## src/rtl/riscv_mem_arbiter_pkg.sv

```systemverilog
// -----------------------------------------------------------------------------
// riscv_arb_pkg
// Shared types for the instruction/data memory arbiter.
//   arb_state_e : arbiter FSM state (IDLE, WAIT)
//   arb_owner_e : which requester owns the access in flight (OWN_IF, OWN_LS)
//   ARB_LAT_W   : width of the memory latency counter
// -----------------------------------------------------------------------------
package riscv_arb_pkg;

   localparam int ARB_LAT_W = 3;

   typedef enum logic {
      IDLE = 1'b0,
      WAIT = 1'b1
   } arb_state_e;

   typedef enum logic {
      OWN_IF = 1'b0,
      OWN_LS = 1'b1
   } arb_owner_e;

endpackage

```

## src/rtl/riscv_mem_arbiter_if.sv

```systemverilog
// -----------------------------------------------------------------------------
// riscv_mem_arbiter_if
// Bundle of the fetch port, the load/store port and the memory command port.
//   master : arbiter view (drives grants, responses, memory command, busy)
//   slave  : environment view (drives requests and memory read data)
// Handshake: a requester raises req with its command and holds both stable
// until it sees gnt high in the same cycle; the matching rvalid arrives
// MEM_LAT cycles after that grant cycle and is never back-pressured.
// -----------------------------------------------------------------------------
interface riscv_mem_arbiter_if #(
   parameter int ADDR_W = 32,
   parameter int DATA_W = 32
);

   logic                  if_req;
   logic [ADDR_W-1:0]     if_addr;
   logic                  if_gnt;
   logic                  if_rvalid;
   logic [DATA_W-1:0]     if_rdata;

   logic                  ls_req;
   logic                  ls_we;
   logic [DATA_W/8-1:0]   ls_be;
   logic [ADDR_W-1:0]     ls_addr;
   logic [DATA_W-1:0]     ls_wdata;
   logic                  ls_gnt;
   logic                  ls_rvalid;
   logic [DATA_W-1:0]     ls_rdata;

   logic                  mem_en;
   logic                  mem_we;
   logic [DATA_W/8-1:0]   mem_be;
   logic [ADDR_W-1:0]     mem_addr;
   logic [DATA_W-1:0]     mem_wdata;
   logic [DATA_W-1:0]     mem_rdata;

   logic                  busy;

   modport master (
      input  if_req, if_addr,
      output if_gnt, if_rvalid, if_rdata,
      input  ls_req, ls_we, ls_be, ls_addr, ls_wdata,
      output ls_gnt, ls_rvalid, ls_rdata,
      output mem_en, mem_we, mem_be, mem_addr, mem_wdata,
      input  mem_rdata,
      output busy
   );

   modport slave (
      output if_req, if_addr,
      input  if_gnt, if_rvalid, if_rdata,
      output ls_req, ls_we, ls_be, ls_addr, ls_wdata,
      input  ls_gnt, ls_rvalid, ls_rdata,
      input  mem_en, mem_we, mem_be, mem_addr, mem_wdata,
      output mem_rdata,
      input  busy
   );

endinterface

```

## src/rtl/riscv_mem_arbiter_select.sv

```systemverilog
// -----------------------------------------------------------------------------
// riscv_arb_select
// Combinational winner selection between fetch and load/store.
//   if_req, ls_req : pending requests
//   starve_cnt     : consecutive load/store grants while fetch was waiting
//   window         : arbiter is able to issue a new access this cycle
//   sel_if, sel_ls : one-hot (or zero) winner
// -----------------------------------------------------------------------------
module riscv_arb_select #(
   parameter int STARVE_MAX = 4
) (
   input  logic       if_req,
   input  logic       ls_req,
   input  logic [3:0] starve_cnt,
   input  logic       window,
   output logic       sel_if,
   output logic       sel_ls
);

   logic starve_hit;

   // Load/store normally wins; once fetch has waited through STARVE_MAX
   // load/store grants it takes the next slot.
   assign starve_hit = if_req && (starve_cnt == 4'(STARVE_MAX));
   assign sel_ls     = window && ls_req && !starve_hit;
   assign sel_if     = window && if_req && !sel_ls;

endmodule

```

## src/rtl/riscv_mem_arbiter.sv

```systemverilog
// -----------------------------------------------------------------------------
// riscv_mem_arbiter
// Shares one single-port synchronous memory between instruction fetch and
// load/store. Each access is held for MEM_LAT cycles; the response cycle is
// also a grant window so MEM_LAT=1 sustains one access per cycle.
// Ports:
//   clk         : rising-edge clock
//   rst         : synchronous active-low reset
//   bus         : riscv_mem_arbiter_if.master (fetch, load/store, memory, busy)
//   dbg_state   : current FSM state
//   if_wait_cnt : fetch cycles spent requesting without grant (perf build)
//   ls_wait_cnt : load/store cycles spent requesting without grant (perf build)
// Build option: RISCV_ARB_PERF_EN adds the two saturating wait counters.
// -----------------------------------------------------------------------------
module riscv_mem_arbiter
   import riscv_arb_pkg::*;
#(
   parameter int ADDR_W     = 32,
   parameter int DATA_W     = 32,
   parameter int MEM_LAT    = 1,
   parameter int STARVE_MAX = 4
) (
   input  logic                  clk,
   input  logic                  rst,
   riscv_mem_arbiter_if.master   bus,
   output arb_state_e            dbg_state
`ifdef RISCV_ARB_PERF_EN
   ,
   output logic [31:0]           if_wait_cnt,
   output logic [31:0]           ls_wait_cnt
`endif
);

   arb_state_e             state, nxt_state;
   arb_owner_e             owner;
   logic                   owner_we;
   logic [ARB_LAT_W-1:0]   lat_cnt;
   logic [3:0]             starve_cnt;

   logic                   window, resp, grant;
   logic                   sel_if, sel_ls;
   logic [ADDR_W-1:0]      addr_sel;
   logic [DATA_W-1:0]      rdata_sel;

   // lat_cnt only reaches 1 in WAIT, but the state term keeps the intent clear.
   // Everything is gated with rst so outputs read zero during a reset cycle.
   assign resp   = rst && (state == WAIT) && (lat_cnt == ARB_LAT_W'(1));
   assign window = rst && ((state == IDLE) || resp);
   assign grant  = sel_if || sel_ls;

   riscv_arb_select #(
      .STARVE_MAX (STARVE_MAX)
   ) u_select (
      .if_req     (bus.if_req),
      .ls_req     (bus.ls_req),
      .starve_cnt (starve_cnt),
      .window     (window),
      .sel_if     (sel_if),
      .sel_ls     (sel_ls)
   );

   // State register
   always_ff @(posedge clk) begin
      if (!rst) state <= IDLE;
      else      state <= nxt_state;
   end

   // Next-state logic
   always_comb begin
      nxt_state = state;
      case (state)
         IDLE: if (grant) nxt_state = WAIT;
         WAIT: begin
            if (grant)        nxt_state = WAIT;
            else if (resp)    nxt_state = IDLE;
         end
         default: nxt_state = IDLE;
      endcase
   end

   // Access bookkeeping: owner, store flag, latency and starvation counters
   always_ff @(posedge clk) begin
      if (!rst) begin
         owner      <= OWN_IF;
         owner_we   <= 1'b0;
         lat_cnt    <= '0;
         starve_cnt <= '0;
      end else begin
         if (grant) begin
            owner    <= sel_ls ? OWN_LS : OWN_IF;
            owner_we <= sel_ls && bus.ls_we;
            lat_cnt  <= ARB_LAT_W'(MEM_LAT);
         end else if (state == WAIT) begin
            lat_cnt  <= lat_cnt - ARB_LAT_W'(1);
         end

         if (!bus.if_req || sel_if)
            starve_cnt <= '0;
         else if (sel_ls && (starve_cnt != 4'(STARVE_MAX)))
            starve_cnt <= starve_cnt + 4'd1;
      end
   end

   // Output logic
   always_comb begin
      addr_sel      = '0;
      rdata_sel     = '0;
      bus.if_gnt    = sel_if;
      bus.ls_gnt    = sel_ls;
      bus.mem_en    = grant;
      bus.mem_we    = 1'b0;
      bus.mem_be    = '0;
      bus.mem_wdata = '0;
      bus.if_rvalid = 1'b0;
      bus.if_rdata  = '0;
      bus.ls_rvalid = 1'b0;
      bus.ls_rdata  = '0;
      bus.busy      = rst && (state == WAIT);

      if (sel_ls) begin
         addr_sel      = bus.ls_addr;
         bus.mem_we    = bus.ls_we;
         bus.mem_be    = bus.ls_be;
         bus.mem_wdata = bus.ls_wdata;
      end else if (sel_if) begin
         addr_sel      = bus.if_addr;
      end
      bus.mem_addr = addr_sel;

      if (resp) begin
         rdata_sel = bus.mem_rdata;
         if (owner == OWN_IF) begin
            bus.if_rvalid = 1'b1;
            bus.if_rdata  = rdata_sel;
         end else begin
            bus.ls_rvalid = 1'b1;
            bus.ls_rdata  = owner_we ? '0 : rdata_sel;
         end
      end
   end

   assign dbg_state = state;

`ifdef RISCV_ARB_PERF_EN
   always_ff @(posedge clk) begin
      if (!rst) begin
         if_wait_cnt <= '0;
         ls_wait_cnt <= '0;
      end else begin
         if (bus.if_req && !sel_if && (if_wait_cnt != 32'hFFFF_FFFF))
            if_wait_cnt <= if_wait_cnt + 32'd1;
         if (bus.ls_req && !sel_ls && (ls_wait_cnt != 32'hFFFF_FFFF))
            ls_wait_cnt <= ls_wait_cnt + 32'd1;
      end
   end
`endif

endmodule

```

## src/flat_wrapper.sv

```systemverilog
// flat-port wrapper written by rule: the top's interface ports become plain ports
module riscv_mem_arbiter_flat import riscv_arb_pkg::*;
#(
   parameter int ADDR_W     = 32,
   parameter int DATA_W     = 32,
   parameter int MEM_LAT    = 1,
   parameter int STARVE_MAX = 4
)
  (clk, rst, dbg_state, bus_if_req, bus_if_addr, bus_if_gnt, bus_if_rvalid, bus_if_rdata, bus_ls_req, bus_ls_we, bus_ls_be, bus_ls_addr, bus_ls_wdata, bus_ls_gnt, bus_ls_rvalid, bus_ls_rdata, bus_mem_en, bus_mem_we, bus_mem_be, bus_mem_addr, bus_mem_wdata, bus_mem_rdata, bus_busy);
  riscv_mem_arbiter_if #(.ADDR_W(ADDR_W), .DATA_W(DATA_W)) bus_i ();
  input  logic clk;
  input  logic rst;
  output arb_state_e dbg_state;
  input wire logic [$bits(bus_i.if_req)-1:0] bus_if_req;
  input wire logic [$bits(bus_i.if_addr)-1:0] bus_if_addr;
  output wire logic [$bits(bus_i.if_gnt)-1:0] bus_if_gnt;
  output wire logic [$bits(bus_i.if_rvalid)-1:0] bus_if_rvalid;
  output wire logic [$bits(bus_i.if_rdata)-1:0] bus_if_rdata;
  input wire logic [$bits(bus_i.ls_req)-1:0] bus_ls_req;
  input wire logic [$bits(bus_i.ls_we)-1:0] bus_ls_we;
  input wire logic [$bits(bus_i.ls_be)-1:0] bus_ls_be;
  input wire logic [$bits(bus_i.ls_addr)-1:0] bus_ls_addr;
  input wire logic [$bits(bus_i.ls_wdata)-1:0] bus_ls_wdata;
  output wire logic [$bits(bus_i.ls_gnt)-1:0] bus_ls_gnt;
  output wire logic [$bits(bus_i.ls_rvalid)-1:0] bus_ls_rvalid;
  output wire logic [$bits(bus_i.ls_rdata)-1:0] bus_ls_rdata;
  output wire logic [$bits(bus_i.mem_en)-1:0] bus_mem_en;
  output wire logic [$bits(bus_i.mem_we)-1:0] bus_mem_we;
  output wire logic [$bits(bus_i.mem_be)-1:0] bus_mem_be;
  output wire logic [$bits(bus_i.mem_addr)-1:0] bus_mem_addr;
  output wire logic [$bits(bus_i.mem_wdata)-1:0] bus_mem_wdata;
  input wire logic [$bits(bus_i.mem_rdata)-1:0] bus_mem_rdata;
  output wire logic [$bits(bus_i.busy)-1:0] bus_busy;
  assign bus_i.if_req = bus_if_req;
  assign bus_i.if_addr = bus_if_addr;
  assign bus_if_gnt = bus_i.if_gnt;
  assign bus_if_rvalid = bus_i.if_rvalid;
  assign bus_if_rdata = bus_i.if_rdata;
  assign bus_i.ls_req = bus_ls_req;
  assign bus_i.ls_we = bus_ls_we;
  assign bus_i.ls_be = bus_ls_be;
  assign bus_i.ls_addr = bus_ls_addr;
  assign bus_i.ls_wdata = bus_ls_wdata;
  assign bus_ls_gnt = bus_i.ls_gnt;
  assign bus_ls_rvalid = bus_i.ls_rvalid;
  assign bus_ls_rdata = bus_i.ls_rdata;
  assign bus_mem_en = bus_i.mem_en;
  assign bus_mem_we = bus_i.mem_we;
  assign bus_mem_be = bus_i.mem_be;
  assign bus_mem_addr = bus_i.mem_addr;
  assign bus_mem_wdata = bus_i.mem_wdata;
  assign bus_i.mem_rdata = bus_mem_rdata;
  assign bus_busy = bus_i.busy;
  riscv_mem_arbiter #(.ADDR_W(ADDR_W), .DATA_W(DATA_W), .MEM_LAT(MEM_LAT), .STARVE_MAX(STARVE_MAX)) u_core (.clk(clk), .rst(rst), .bus(bus_i), .dbg_state(dbg_state));
endmodule
```

## config.mk

```make
export PLATFORM = asap7
export DESIGN_NAME = riscv_mem_arbiter_flat
export DESIGN_NICKNAME = d
export VERILOG_FILES = /design/src/rtl/riscv_mem_arbiter_pkg.sv /design/src/rtl/riscv_mem_arbiter_if.sv /design/src/rtl/riscv_mem_arbiter_select.sv /design/src/rtl/riscv_mem_arbiter.sv /design/src/flat_wrapper.sv
export SDC_FILE = /design/constraint.sdc
export NUM_CORES = 1
export LEC_CHECK = 0
export BUFFER_PORTS_ARGS = -buffer_cell BUFx2_ASAP7_75t_R
export CORE_MARGIN = 1
export CORE_UTILIZATION = 36
export CORNER = WC
export DETAILED_ROUTE_END_ITERATION = 8
export GPL_TIMING_DRIVEN = 0
export HOLD_SLACK_MARGIN = 5.0
export PLACE_DENSITY = 0.92
export REMOVE_ABC_BUFFERS = 1
export SLEW_MARGIN = 40
export SYNTH_ARGS = -nofsm -noshare
export SYNTH_HDL_FRONTEND = slang
export SYNTH_HIERARCHICAL = 1
export SYNTH_MINIMUM_KEEP_SIZE = 0
export SYNTH_SLANG_ARGS = --single-unit
```

## constraint.sdc

```tcl
# times in ps, capacitances in fF
create_clock -name clk -period 1280 [get_ports clk]
set_input_delay 64 -clock clk [delete_from_list [all_inputs] [get_ports clk]]
set_output_delay 64 -clock clk [all_outputs]
set_load 0.5 [all_outputs]
```

## asap7_excerpts/config.mk

```make
# Some lines of asap7/config.mk
# The design's config.mk overrides what is set with ?=.
export DONT_USE_CELLS          = *x1p*_ASAP7* *xp*_ASAP7*
export DONT_USE_CELLS          += SDF* ICG*
export PLACE_DENSITY ?= 0.60
export MIN_ROUTING_LAYER       ?= M2
export MIN_CLK_ROUTING_LAYER   ?= M4
export MAX_ROUTING_LAYER       ?= M7
```

## asap7_excerpts/tech.lef

```lef
# Some lines of asap7/lef/asap7_tech_1x_201209.lef
LAYER M1
  TYPE ROUTING ;
  DIRECTION VERTICAL ;
  PITCH 0.036 ;
  WIDTH 0.018 ;
END M1
LAYER M2
  TYPE ROUTING ;
  DIRECTION HORIZONTAL ;
  WIDTH 0.018 ;
  PITCH 0.045 0.036 ;
END M2
LAYER M3
  TYPE ROUTING ;
  DIRECTION VERTICAL ;
  PITCH 0.036 ;
  WIDTH 0.018 ;
END M3
LAYER M4
  TYPE ROUTING ;
  DIRECTION HORIZONTAL ;
  PITCH 0.048 ;
  WIDTH 0.024 ;
END M4
LAYER M5
  TYPE ROUTING ;
  DIRECTION VERTICAL ;
  PITCH 0.048 ;
  WIDTH 0.024 ;
END M5
LAYER M6
  TYPE ROUTING ;
  DIRECTION HORIZONTAL ;
  PITCH 0.064 ;
  WIDTH 0.032 ;
END M6
LAYER M7
  TYPE ROUTING ;
  DIRECTION VERTICAL ;
  PITCH 0.064 ;
  WIDTH 0.032 ;
  TYPE ROUTING ;
  DIRECTION VERTICAL ;
END M7
# Some lines of asap7/lef/asap7sc7p5t_28_R_1x_220121a.lef
SITE asap7sc7p5t
  CLASS CORE ;
  SIZE 0.054 BY 0.270 ;
END asap7sc7p5t
```

## asap7_excerpts/setRC.tcl

```tcl
# Some lines of asap7/setRC.tcl
# kohm/um and fF/um, for estimates until the routed wires are extracted.
set_layer_rc -layer M2 -resistance 4.62311E-02 -capacitance 1.84542E-01
set_layer_rc -layer M3 -resistance 3.63251E-02 -capacitance 1.53955E-01
set_layer_rc -layer M4 -resistance 2.03083E-02 -capacitance 1.89434E-01
set_layer_rc -layer M5 -resistance 1.93005E-02 -capacitance 1.71593E-01
set_layer_rc -layer M6 -resistance 1.18619E-02 -capacitance 1.76146E-01
set_layer_rc -layer M7 -resistance 1.25311E-02 -capacitance 1.47030E-01
set_wire_rc -signal -resistance 3.23151E-02 -capacitance 1.73323E-01
set_wire_rc -clock -resistance 5.13971E-02 -capacitance 1.44549E-01
```

## asap7_excerpts/cells.lib

```liberty
/* An excerpt, not the whole library; the values are those that the flow read. Cells: for some kinds
   of gate, the type with the most total area after synthesis of the first run. Some cells of the
   worst setup path after layout of the first run are included. Delay tables are given for some arcs
   of that path. The other tables are samples, cut to their first index points. Units and nominal
   conditions, the same in each file, are given once. Other cells, attributes and tables are
   omitted. */
/* asap7/lib/NLDM/asap7sc7p5t_AO_RVT_SS_nldm_211120.lib.gz */
library (asap7sc7p5t_AO_RVT_SS_nldm_211120) {
  delay_model : table_lookup;
  capacitive_load_unit (1,ff);
  leakage_power_unit : "1pW";
  time_unit : "1ps";
  voltage_unit : "1V";
  nom_temperature : 100;
  nom_voltage : 0.63;
  operating_conditions (PVT_0P63V_100C) {
    process : 1;
    temperature : 100;
    voltage : 0.63;
  }
  power_lut_template (power_template_7x7_x1) {
    variable_1 : input_transition_time;
    variable_2 : total_output_net_capacitance;
  }
  cell (AO22x1_ASAP7_75t_R) {
    area : 0.13122;
    leakage_power () {
      value : 1510.12;
    }
    pin (Y) {
      direction : output;
      function : "(A1 * A2) + (B1 * B2)";
      max_capacitance : 46.08;
      internal_power () {
        related_pin : "B2";
        when : "(!A1 * !A2 * B1)";
        rise_power (power_template_7x7_x1) {
          index_1 ("5, 10, 20");
          index_2 ("0.72, 1.44");
          values ( \
            "0.0840457, 0.0871808", \
            "0.0824583, 0.0854014", \
            "0.0797047, 0.0822303" \
          );
        }
      }
    }
    pin (A1) {
      direction : input;
      capacitance : 0.347415;
    }
    pin (A2) {
      direction : input;
      capacitance : 0.380679;
    }
    pin (B1) {
      direction : input;
      capacitance : 0.36981;
    }
    pin (B2) {
      direction : input;
      capacitance : 0.395381;
    }
  }
}
/* asap7/lib/NLDM/asap7sc7p5t_INVBUF_RVT_SS_nldm_220122.lib.gz */
library (asap7sc7p5t_INVBUF_RVT_SS_nldm_211120) {
  lu_table_template (delay_template_7x7_x1) {
    variable_1 : input_net_transition;
    variable_2 : total_output_net_capacitance;
  }
  cell (BUFx12f_ASAP7_75t_R) {
    area : 0.26244;
    leakage_power () {
      value : 11315.4;
    }
    pin (Y) {
      direction : output;
      function : "A";
      max_capacitance : 368.64;
    }
    pin (A) {
      direction : input;
      capacitance : 2.17579;
    }
  }
  cell (INVx1_ASAP7_75t_R) {
    area : 0.04374;
    pin (Y) {
      direction : output;
      function : "!A";
      max_capacitance : 46.08;
      timing () {
        related_pin : "A";
        timing_sense : negative_unate;
        timing_type : combinational;
        cell_fall (delay_template_7x7_x1) {
          index_1 ("5, 10, 20, 40, 80, 160, 320");
          index_2 ("0.72, 1.44, 2.88, 5.76, 11.52, 23.04, 46.08");
          values ( \
            "8.10077, 11.6397, 18.61, 32.5206, 60.4052, 116.053, 227.272", \
            "10.0385, 13.475, 20.5114, 34.4091, 62.2385, 117.783, 229.035", \
            "13.3213, 17.2632, 24.2587, 38.2193, 66.037, 121.527, 232.688", \
            "17.9629, 23.5335, 31.9242, 45.8725, 73.6283, 129.002, 240.03", \
            "24.2246, 32.2549, 44.0278, 61.344, 89.3587, 144.255, 254.776", \
            "32.7812, 43.8698, 60.0924, 84.6722, 119.795, 176.055, 286.655", \
            "43.8774, 59.4999, 82.2933, 116.631, 166.354, 236.966, 349.355" \
          );
        }
      }
    }
    pin (A) {
      direction : input;
      capacitance : 0.578766;
    }
  }
}
/* asap7/lib/NLDM/asap7sc7p5t_SEQ_RVT_SS_nldm_220123.lib */
library (asap7sc7p5t_SEQ_RVT_SS_nldm_220123) {
  cell (DFFHQNx1_ASAP7_75t_R) {
    area : 0.2916;
    leakage_power () {
      value : 3148.24;
    }
    pin (QN) {
      direction : output;
      function : "IQN";
      max_capacitance : 46.08;
    }
    pin (CLK) {
      direction : input;
      capacitance : 0.446638;
    }
    pin (D) {
      direction : input;
      capacitance : 0.524726;
    }
    ff (IQN,IQNN) {
      clocked_on : "CLK";
      next_state : "!D";
    }
  }
}
/* asap7/lib/NLDM/asap7sc7p5t_SIMPLE_RVT_SS_nldm_211120.lib.gz */
library (asap7sc7p5t_SIMPLE_RVT_SS_nldm_211120) {
  lu_table_template (delay_template_7x7_x1) {
    variable_1 : input_net_transition;
    variable_2 : total_output_net_capacitance;
  }
  cell (AND2x2_ASAP7_75t_R) {
    area : 0.08748;
    pin (Y) {
      direction : output;
      function : "(A * B)";
      max_capacitance : 92.16;
      timing () {
        related_pin : "A";
        timing_sense : positive_unate;
        timing_type : combinational;
        cell_rise (delay_template_7x7_x1) {
          index_1 ("5, 10, 20, 40, 80, 160, 320");
          index_2 ("1.44, 2.88, 5.76, 11.52, 23.04, 46.08, 92.16");
          values ( \
            "28.3316, 34.0124, 44.018, 62.8871, 99.9702, 173.82, 321.398", \
            "29.7593, 35.4373, 45.4499, 64.3206, 101.411, 175.287, 322.839", \
            "32.3821, 38.0424, 48.0519, 66.9258, 104.02, 177.899, 325.455", \
            "37.2507, 42.8406, 52.8431, 71.8235, 108.918, 182.801, 330.359", \
            "44.7784, 50.621, 60.8046, 79.8156, 116.901, 190.783, 338.347", \
            "55.4536, 61.563, 71.9783, 91.0546, 128.687, 202.33, 349.725", \
            "69.5772, 76.2501, 87.1494, 106.332, 143.554, 217.55, 365.145" \
          );
        }
      }
    }
    pin (A) {
      direction : input;
      capacitance : 0.447496;
    }
    pin (B) {
      direction : input;
      capacitance : 0.490388;
    }
  }
  cell (AND3x2_ASAP7_75t_R) {
    area : 0.10206;
    leakage_power () {
      value : 2405.5;
    }
    pin (Y) {
      direction : output;
      function : "(A * B * C)";
      max_capacitance : 92.16;
    }
    pin (A) {
      direction : input;
      capacitance : 0.548068;
    }
    pin (B) {
      direction : input;
      capacitance : 0.509482;
    }
    pin (C) {
      direction : input;
      capacitance : 0.542222;
    }
  }
  cell (OR4x1_ASAP7_75t_R) {
    area : 0.10206;
    leakage_power () {
      value : 1032.95;
    }
    pin (Y) {
      direction : output;
      function : "(A) + (B) + (C) + (D)";
      max_capacitance : 46.08;
    }
    pin (A) {
      direction : input;
      capacitance : 0.553988;
    }
    pin (B) {
      direction : input;
      capacitance : 0.50988;
    }
    pin (C) {
      direction : input;
      capacitance : 0.505853;
    }
    pin (D) {
      direction : input;
      capacitance : 0.524946;
    }
  }
}
```

# ---- Word level (Yosys, flattened, before mapping)
# Index checks and enable logic that the tools add are counted.
dict set report totals {
  input_bits 137
  ff_bits 10
  out_inout_bits 140
}
dict set report op_classes {
  addsub 2
  reduce_logical 19
  n_eq_ne 3
  n_mux 21
  bitwise 2
}
# op n
set ops {}
lappend ops {{32-bit two-way mux} 8}
lappend ops {{1-bit two-way mux} 11}
lappend ops {{1-bit logical AND} 10}
lappend ops {{4-bit by 1-bit adder with 4-bit output, second input constant} 1}
lappend ops {{4-bit by 3-bit == test with 1-bit output, second input constant} 1}
lappend ops {{4-bit two-way mux} 1}
lappend ops {{4-bit by 3-bit inequality test with 1-bit output, second input constant} 1}
lappend ops {{2-bit OR reduction} 2}
lappend ops {{3-bit by 1-bit == test with 1-bit output, second input constant} 1}
lappend ops {{1-bit logical NOT} 3}
lappend ops {{1-bit logical OR} 3}
lappend ops {{3-bit by 1-bit subtractor with 3-bit output, second input constant} 1}
lappend ops {{1-bit NOT} 2}
lappend ops {{1-bit one-hot mux with 2 select lines} 1}
lappend ops {{2-bit nonzero test} 1}

# ---- Longest topological paths before layout
# Gate-level depths: netlist of the first run.
dict set report depth {
  ltp_word 11
  mapped_depth 10
}

# ---- Hierarchy
# The synthesis of the first run kept the hierarchy.
# mod instances area_per_inst_um2 seq_area_each_um2 cells_each
set by_module_without_submodules {}
lappend by_module_without_submodules {riscv_mem_arbiter 1 24.553 2.916 220}
lappend by_module_without_submodules {riscv_arb_select 1 0.656 0.000 7}

# ---- Least setup slack after synthesis of the first run
# OpenSTA, ideal clock, no wires.
dict set report synth_path {
  kind {register to register}
  startpoint {register u_core.starve_cnt[0]}
  endpoint {register u_core.state, in the netlist u_core/dbg_state}
  arrival_time_ps 483.9
  slack_ps 788.2
  stages_incl_launch_ff 10
  setup_ps 7.9
  path_cell_list {DFFHQNx1 -> INVx1 -> OR4x1 -> OA211x2 -> BUFx6f -> OR2x2 -> BUFx6f -> OR4x1 -> OA211x2 -> BUFx6f}
}
dict set report synth_via {
  elab_chain_cells 9
}
# element line
set synth_rtl {}
lappend synth_rtl {{start: declaration} riscv_mem_arbiter.sv:38} ;# logic [3:0] starve_cnt;
lappend synth_rtl {{start signal: assignment} riscv_mem_arbiter.sv:100} ;# starve_cnt <= starve_cnt + 4'd1;
lappend synth_rtl {{4-bit by 3-bit == test with 1-bit output *} riscv_mem_arbiter_select.sv:24} ;# assign starve_hit = if_req && (starve_cnt == 4'(STARVE_MAX));
lappend synth_rtl {{1-bit logical AND *} riscv_mem_arbiter_select.sv:24}
lappend synth_rtl {{1-bit logical NOT *} riscv_mem_arbiter_select.sv:25} ;# assign sel_ls = window && ls_req && !starve_hit;
lappend synth_rtl {{1-bit logical AND *} riscv_mem_arbiter_select.sv:25}
lappend synth_rtl {{via bus_ls_gnt} flat_wrapper.sv:24} ;# output wire logic [$bits(bus_i.ls_gnt)-1:0] bus_ls_gnt;
lappend synth_rtl {{1-bit logical NOT} riscv_mem_arbiter_select.sv:26} ;# assign sel_if = window && if_req && !sel_ls;
lappend synth_rtl {{1-bit logical AND} riscv_mem_arbiter_select.sv:26}
lappend synth_rtl {{1-bit logical OR *} riscv_mem_arbiter.sv:49} ;# assign grant = sel_if || sel_ls;
lappend synth_rtl {{via bus_mem_en} flat_wrapper.sv:27} ;# output wire logic [$bits(bus_i.mem_en)-1:0] bus_mem_en;
lappend synth_rtl {{1-bit two-way mux (on tied branches)} {riscv_mem_arbiter.sv:74, riscv_mem_arbiter.sv:72}}
lappend synth_rtl {{1-bit one-hot mux with 2 select lines *} riscv_mem_arbiter.sv:71} ;# case (state)
lappend synth_rtl {{end signal: assignment} riscv_mem_arbiter.sv:65} ;# else state <= nxt_state;
lappend synth_rtl {{end: declaration} riscv_mem_arbiter.sv:34} ;# arb_state_e state, nxt_state;
# Mark *: on every way through the listed nets, which the timed path passes. The rest lies on a longest branch.
# A chain may end at the register's enable or synchronous reset.

# ---- Worst setup path after layout of the first run
dict set report layout_path {
  startpoint {register u_core.starve_cnt[0]}
  endpoint {output bus_mem_addr[23]}
}
dict set report layout_via {
  elab_chain_cells 8
}
# element line
set layout_rtl {}
lappend layout_rtl {{4-bit by 3-bit == test with 1-bit output *} riscv_mem_arbiter_select.sv:24}
lappend layout_rtl {{1-bit logical AND *} riscv_mem_arbiter_select.sv:24}
lappend layout_rtl {{1-bit logical NOT *} riscv_mem_arbiter_select.sv:25}
lappend layout_rtl {{1-bit logical AND *} riscv_mem_arbiter_select.sv:25}
lappend layout_rtl {{1-bit logical NOT} riscv_mem_arbiter_select.sv:26}
lappend layout_rtl {{1-bit logical AND} riscv_mem_arbiter_select.sv:26}
lappend layout_rtl {{32-bit two-way mux} riscv_mem_arbiter.sv:125} ;# end else if (sel_if) begin
lappend layout_rtl {{32-bit two-way mux *} riscv_mem_arbiter.sv:120} ;# if (sel_ls) begin
lappend layout_rtl {{end: declaration} flat_wrapper.sv:30} ;# output wire logic [$bits(bus_i.mem_addr)-1:0] bus_mem_addr;
# Mark *: on every way between the ends. The rest lies on a longest branch, timed or not.

# ---- The excerpt's cells in the synthesized netlist of the first run
# lib_cell n area_um2
set synth_cells_by_type {}
lappend synth_cells_by_type {AO22x1 31 4.068}
lappend synth_cells_by_type {AND3x2 37 3.776}
lappend synth_cells_by_type {AND2x2 43 3.762}
lappend synth_cells_by_type {DFFHQNx1 10 2.916}
lappend synth_cells_by_type {BUFx12f 5 1.312}
lappend synth_cells_by_type {OR4x1 5 0.510}
lappend synth_cells_by_type {INVx1 11 0.481}
lappend synth_cells_by_type {{other types (20)} 85 8.384}
lappend synth_cells_by_type {{all cells} 227 25.209}

# ---- Worst setup path after layout of the first run, arc by arc
# With extracted wires. A load is pins plus wire; the timer also models wire resistance, so a delay can differ from the table's value at that load.
dict set report layout_path_start {
  kind {register to output}
  launch_clock_arrival_ps 59.3
}
# lib_cell arc edges input_wire_delay_ps input_slew_ps fanout load_cap_fF cell_delay_ps t_out_ps
set layout_arcs {}
lappend layout_arcs {DFFHQNx1 CLK->QN rise->rise 0.0 32.8 5 3.58 103.9 163.3}
lappend layout_arcs {INVx1 A->Y rise->fall 0.2 69.5 5 4.20 48.2 211.7}
lappend layout_arcs {OR4x1 B->Y fall->fall 0.2 58.1 2 1.90 73.2 285.2}
lappend layout_arcs {OA211x2 A2->Y fall->fall 0.2 35.8 3 2.54 61.6 347.1}
lappend layout_arcs {BUFx6f A->Y fall->fall 0.1 30.0 16 10.48 39.8 387.0}
lappend layout_arcs {INVx1 A->Y fall->rise 0.5 26.6 6 3.92 38.3 425.7}
lappend layout_arcs {AND2x2 A->Y rise->rise 0.1 62.8 31 15.67 87.1 512.9}
lappend layout_arcs {AO22x1 B1->Y rise->rise 3.5 126.1 1 1.13 55.5 571.9}
lappend layout_arcs {BUFx2 A->Y rise->rise 0.2 27.6 1 1.09 31.2 603.2}
dict set report layout_capture {
  arrival_time_ps 603.4
  t_required_ps 1216.0
  slack_ps 612.6
}

==> metrics.txt, run 1 <==
Post-route DRC 0; count of endpoints failing hold in the final timing report 0; Vias/cell 6.141; post-CTS setup buffers 0; CP cell instances INVx1 -> OR4x1 -> OA211x2 -> BUFx6f -> INVx1 -> AND2x2 -> AO22x1 -> BUFx2; most frequent CP cell INVx1; synthesized area per cell 0.1111 um2; M3 global-route usage 24.26%; post-synthesis compound-gate area fraction 22.90%; Starting Density 37.42%; total gr overflow 0; Synth top area share 16.14%; Psw 0.01131 mW; crit path time final 667.4 ps; clock buffer depth 2; die extent in y 10.37 um; final wirelength 1.130 mm; adder-cell share of the synthesized area 0%; CP max stage cell DFFHQNx1; FF-to-FF Start u_core/starve_cnt[0]$_SDFFE_PP0P_; area leader, netlist AO22x1; total power 0.03533 mW; combinational power share 59.3%; clock skew 4.231 ps; DIE AREA 107.5 um2; HPWL after DPL 1.025 mm; RSZ-0062 raised after global routing false; Worst EP arrival 603 ps; Setup crit start u_core/starve_cnt[0]$_SDFFE_PP0P_; share of cells above drive strength 1 78.89%; Hold Crit Start rst; switching share of power 32.01%; xor/xnor cell area share of the yosys netlist 1.272%; CTS tree done; Vias 3365; Bufs and invs on worst path 4; critical path class register to output port; area of the core 67.36 um2; worst skew pair latency 59 ps; post-route ant nets 0; worst min path class primary input to register; vias in the first global route 3248; GRT Max-Usage Layer M3; I/O Buffers 276; CTS sink cnt 10; Pint 0.02326 mW; GR Layer Usage M2 21.15%; clock share of power 15.9%; Yosys Warn Count 34; first-pass GRT wire length 1.690 mm; delay-heaviest family, CP simple AND/OR/NAND/NOR gates; PwrDens 776.4 nW/um2; Root Driver BUFx2; GR Util All Layers 12.25%; Least-Margin Pin Slew 173.1 ps; Die W 10.37 um; crit-path max cell delay 104 ps; Synth Cell Area 25.21 um2; nets@finish 626; total CTS buffers 3; per-cell routed wire length 2.062 um; Ports 277; global routing usage on M4 11.16%; top cells by area, synth AO22x1 (16%), AND3x2 (15%), AND2x2 (15%); register share of total power 24.8%; Setup WS pre-CTS 688.4 ps; clk slew on worst S/H paths 33 ps; Starting DRT DRC Count 85; Final setup viols 0; slew margin rel. 45.91%; sequential share of the synthesized area 11.57%; area delta synth->final 80.51%; Rows 30; Seq cells post-synth 10; Crit Path Max Fanout 31; ANT cells 0; simple-gate share of the synthesized area 48.93%; # fillers 330; MaxCap Viol Count 0; Worst VDD drop 298.2 uV; largest family of logic cells by synthesized area simple AND/OR/NAND/NOR gates; crit end category output port; CP required 1216 ps; number of library cell types mapped by synthesis 27; Mapped Cells 227; H-tree depth 1; DRT Pass-1 Iters 3; largest net degree at the start of global routing 33; commonest non-fill, non-tap cells in the layout BUFx2 (279), AND2x2 (43), AND3x2 (37); Leakage 762.5 nW; Hold Buf Count CTS 0; gpl congestion 0.6418; final worst-path cycle share 52.14%; setup TNS 0 ps; Highest Clock Rate 1498 MHz; status complete, no violations; crit start category register; max-slew violation count 0; Post-CTS Resized 0; most common cell after layout, fill and taps aside BUFx2; final worst slack 612.6 ps
==> final timing paths <==
kind	end	slack (ps)	depth (start not counted)
hold / removal	u_core/owner_we$_SDFFE_PN0P_	49	2
setup / recovery	bus_mem_addr[23]	613	8
setup reg to reg	u_core/lat_cnt[1]$_SDFFE_PP0P_	804	7
hold reg to reg	u_core/owner_we$_SDFFE_PN0P_	119	2
==> sequential cells by signal, summed over array words and instances, names as in the netlist <==
| signal | cells |
|---|---|
| u_core/owner_we | 1 |
| u_core/owner | 1 |
| u_core/lat_cnt | 3 |
| u_core/dbg_state | 1 |
| u_core/starve_cnt | 4 |
==> layer usage <==
metal / share of wire [%] / routed length [um]
M3: 44 / 497
M5: 5.5 / 62
M6: 0 / 0
M2: 30 / 344
M4: 20 / 225
M7: 0 / 0
==> power groups by stage <==
stage | registers, mW | logic, mW | clock network [mW]
finish | 0.00876 | 0.0209 | 0.00563
floorplan | 0.00927 | 0.00819 | 0
global placement | 0.00940 | 0.0194 | 0
CTS | 0.00876 | 0.0210 | 0.00569
global route | 0.00880 | 0.0219 | 0.00603
detailed placement | 0.00904 | 0.0210 | 0
==> cell families after synthesis <==
family | Yosys count
and+or+nand+nor | 130
AOI/OAI and AO/OA | 44
buffers and inverters | 41
DFF | 10
xor gates and xnor gates | 2
==> cell usage after synthesis <==
cell type	count
BUFx12f	5
INVx2	1
AND3x1	36
XOR2x2	1
AO21x1	4
BUFx2	18
AND5x2	1
OR2x2	1
AOI21x1	1
BUFx6f	3
NOR2x1	2
INVx4	1
INVx1	11
XNOR2x2	1
OR3x1	2
OA211x2	2
OR5x1	1
AO31x2	3
NAND2x1	1
AND3x4	1
DFFHQNx1	10
OA21x2	3
AND2x2	43
OR4x1	5
AO22x1	31
AND3x2	37
BUFx3	2
==> per-stage QoR <==
step           util (%)  instances  cell area (um2)  hold slack, ps
2_1_floorplan         -        199            21.97           68.97
3_3_place_gp      65.09        535            43.84           111.9
3_5_place_dp      67.06        544            45.17           115.6
4_1_cts           67.55        548            45.50           47.08
5_1_grt           67.55        548            45.50           44.88
6_report          67.55        548            45.50           48.83
==> final cells by class <==
cell class,instances,area [um2],area share (%)
inverters,13,0.6269,1.378
repair buffers,285,21.43,47.10
multi-input cells,176,18.43,40.50
well taps,60,1.750,3.845
flip-flops and latches,10,2.931,6.440
clock buffers,4,0.3353,0.7369
(Power assumes the default switching activity.)
==> inputs of run 2 (changes only) <==
--- a/config.mk
+++ b/config.mk
@@ -7,12 +7,12 @@
 export LEC_CHECK = 0
 export BUFFER_PORTS_ARGS = -buffer_cell BUFx2_ASAP7_75t_R
 export CORE_MARGIN = 1
-export CORE_UTILIZATION = 36
+export CORE_UTILIZATION = 33
 export CORNER = WC
 export DETAILED_ROUTE_END_ITERATION = 8
 export GPL_TIMING_DRIVEN = 0
 export HOLD_SLACK_MARGIN = 5.0
-export PLACE_DENSITY = 0.92
+export PLACE_DENSITY = 0.86
 export REMOVE_ABC_BUFFERS = 1
 export SLEW_MARGIN = 40
 export SYNTH_ARGS = -nofsm -noshare
==> constraint.sdc (replaced) <==
# times in ps, capacitances in fF
create_clock -name clk -period 632 [get_ports clk]
set_input_delay 31.6 -clock clk [delete_from_list [all_inputs] [get_ports clk]]
set_output_delay 31.6 -clock clk [all_outputs]
set_load 0.5 [all_outputs]
==> metrics.txt, run 2 (synthesis gave the netlist of run 1 again) <==
status complete, no violations; FF-to-FF Start u_core/starve_cnt[0]$_SDFFE_PP0P_; critical path class register to output port; Worst EP arrival 571 ps (-32 ps); CTS sink cnt 10 (unchanged); largest net degree at the start of global routing 33 (unchanged); per-cell routed wire length 2.020 um (-2.0%); commonest non-fill, non-tap cells in the layout BUFx2 (280), AND2x2 (42), AND3x2 (37); Leakage 763.5 nW (+0.13%); Die W 10.74 um (+3.6%); Critical Path Sink bus_mem_addr[8]; Final setup viols 0 (unchanged); total power 0.06940 mW (+96%); post-CTS setup buffers 0 (unchanged); Post-route DRC 0 (unchanged); DRT Pass-1 Iters 2 (-1); slew margin rel. 47.25% (+1.3 points); max-slew violation count 0 (unchanged); clk slew on worst S/H paths 33 ps (about the same); worst min path class primary input to register; total CTS buffers 3 (unchanged); Reg2Reg Depth 7 (unchanged); clock buffer depth 2 (unchanged); Least-Margin Pin Slew 168.8 ps (-4.315 ps); clock skew 4.556 ps (+0.3250 ps); area of the core 75.12 um2 (+12%); vias in the first global route 3213 (-1.1%); Bufs and invs on worst path 4 (unchanged); max reg flops 4 (unchanged); total gr overflow 0 (unchanged); GR Util All Layers 11.03% (-1.2 points); crit end category output port; Highest Clock Rate 1660 MHz; Vias 3319 (-1.4%); die extent in y 10.74 um (+3.6%); CP cell instances INVx1 -> OR4x1 -> OA211x2 -> BUFx6f -> INVx1 -> AND2x4 -> AO22x1 -> BUFx2; Worst VDD drop 641.8 uV (+120%); first-pass GRT wire length 1.604 mm (-5.1%); count of endpoints failing hold in the final timing report 0 (unchanged); Setup crit start u_core/starve_cnt[0]$_SDFFE_PP0P_; nets@finish 626 (unchanged); CP max stage cell DFFHQNx1; share of cells above drive strength 1 78.89% (unchanged); MaxCap Viol Count 0 (unchanged); ANT cells 0 (unchanged); placed inst area 45.29 um2 (+0.26%); Starting Density 33.56% (-3.9 points); Rows 32 (+6.7%); crit-path max cell delay 103 ps (about the same); gpl congestion 0.6420 (about the same); HPWL after DPL 1.024 mm (about the same); Crit Path Max Fanout 31 (unchanged); worst skew pair latency 58 ps (about the same); Top reg by flops u_core/starve_cnt; DIE AREA 115.3 um2 (+7.3%); crit start category register; CTS tree done; final worst-path cycle share 95.34%; Root Driver BUFx2; Critical Path Stages 8 (unchanged); Vias/cell 6.013 (-2.1%); RSZ-0062 raised after global routing false; crit path time final 602.5 ps; most frequent CP cell INVx1; internal reg-to-reg setup slack 144 ps (-661 ps); Starting DRT DRC Count 58 (-32%); capturing point of the worst reg2reg path u_core/lat_cnt[2]$_SDFFE_PP0P_; I/O Buffers 276 (unchanged); most common cell after layout, fill and taps aside BUFx2; PwrDens 1521 nW/um2 (+96%); area delta synth->final 81.03%; CP required 600 ps (-616 ps); setup TNS 0 ps (unchanged); post-route ant nets 0 (unchanged); final instance area 45.64 um2 (+0.29%); Ports 277 (unchanged); final wirelength 1.115 mm (-1.3%); largest registers u_core/starve_cnt x4, u_core/lat_cnt x3; delay-heaviest family, CP buffers and inverters; H-tree depth 1 (unchanged)
run 2: cell count changes in the layout (fill, tap and decap cells not counted):
cell	before	now
BUFx2	279	280
AND2x4	0	1
AND2x2	43	42
BUFx4f	1	0
run 2: what timing repair did:
action	in CTS	in global routing
resized for setup	0	1
endpoints found under the setup margin	0	31
hold buffers	0	0
hold endpoints to repair	0	0
run 2: cell type report:
class,instances,area (um2)
Sequential cell,10,2.931
Clock buffer,4,0.2916
Inverter,13,0.6269
Tap cell,64,1.866
Fill cell,439,29.48
Multi-Input combinational cell,176,18.49
Timing Repair Buffer,285,21.43
run 2: worst min path at each step:
stage               start                             end  slack (ps)  cells after the start
global route          rst    u_core/owner_we$_SDFFE_PN0P_          14                      2
global placement      rst    u_core/owner_we$_SDFFE_PN0P_          84                      2
CTS                   rst    u_core/owner_we$_SDFFE_PN0P_          17                      2
floorplan             rst  u_core/lat_cnt[0]$_SDFFE_PN0P_          37                      1
finish                rst    u_core/owner_we$_SDFFE_PN0P_          16                      2
detailed placement    rst  u_core/lat_cnt[0]$_SDFFE_PN0P_          85                      2
run 2: power by group:
part	internal [mW]	switching [mW]	total, mW
Combinational	0.0249	0.0160	0.0417
Clock	0.00498	0.00512	0.0101
Sequential	0.0162	0.00140	0.0176
Total	0.0461	0.0225	0.0694
run 2: per-layer routing:
metal,vias to the layer above,routed length (um),global-route usage [%],share of wire (%)
M6,0,0,0,0
M7,-,0,0,0
M4,103,293,12.66,26
M1,1333,-,-,-
M3,361,466,21.14,42
M2,1522,285,16.99,26
M5,0,70,3.988,6.3
run 2: metrics by stage:
step | hold WS (ps) | setup slack [ps] | utilization, % | std cells
after floorplan | 36.57 | 44.75 | - | 199
after global placement | 83.79 | -59.03 | 58.52 | 539
after CTS | 16.52 | 1.264 | 60.68 | 552
final | 16.29 | 29.45 | 60.75 | 552
after detailed placement | 84.95 | 69.31 | 60.29 | 548
after global routing | 14.17 | 4.887 | 60.75 | 552
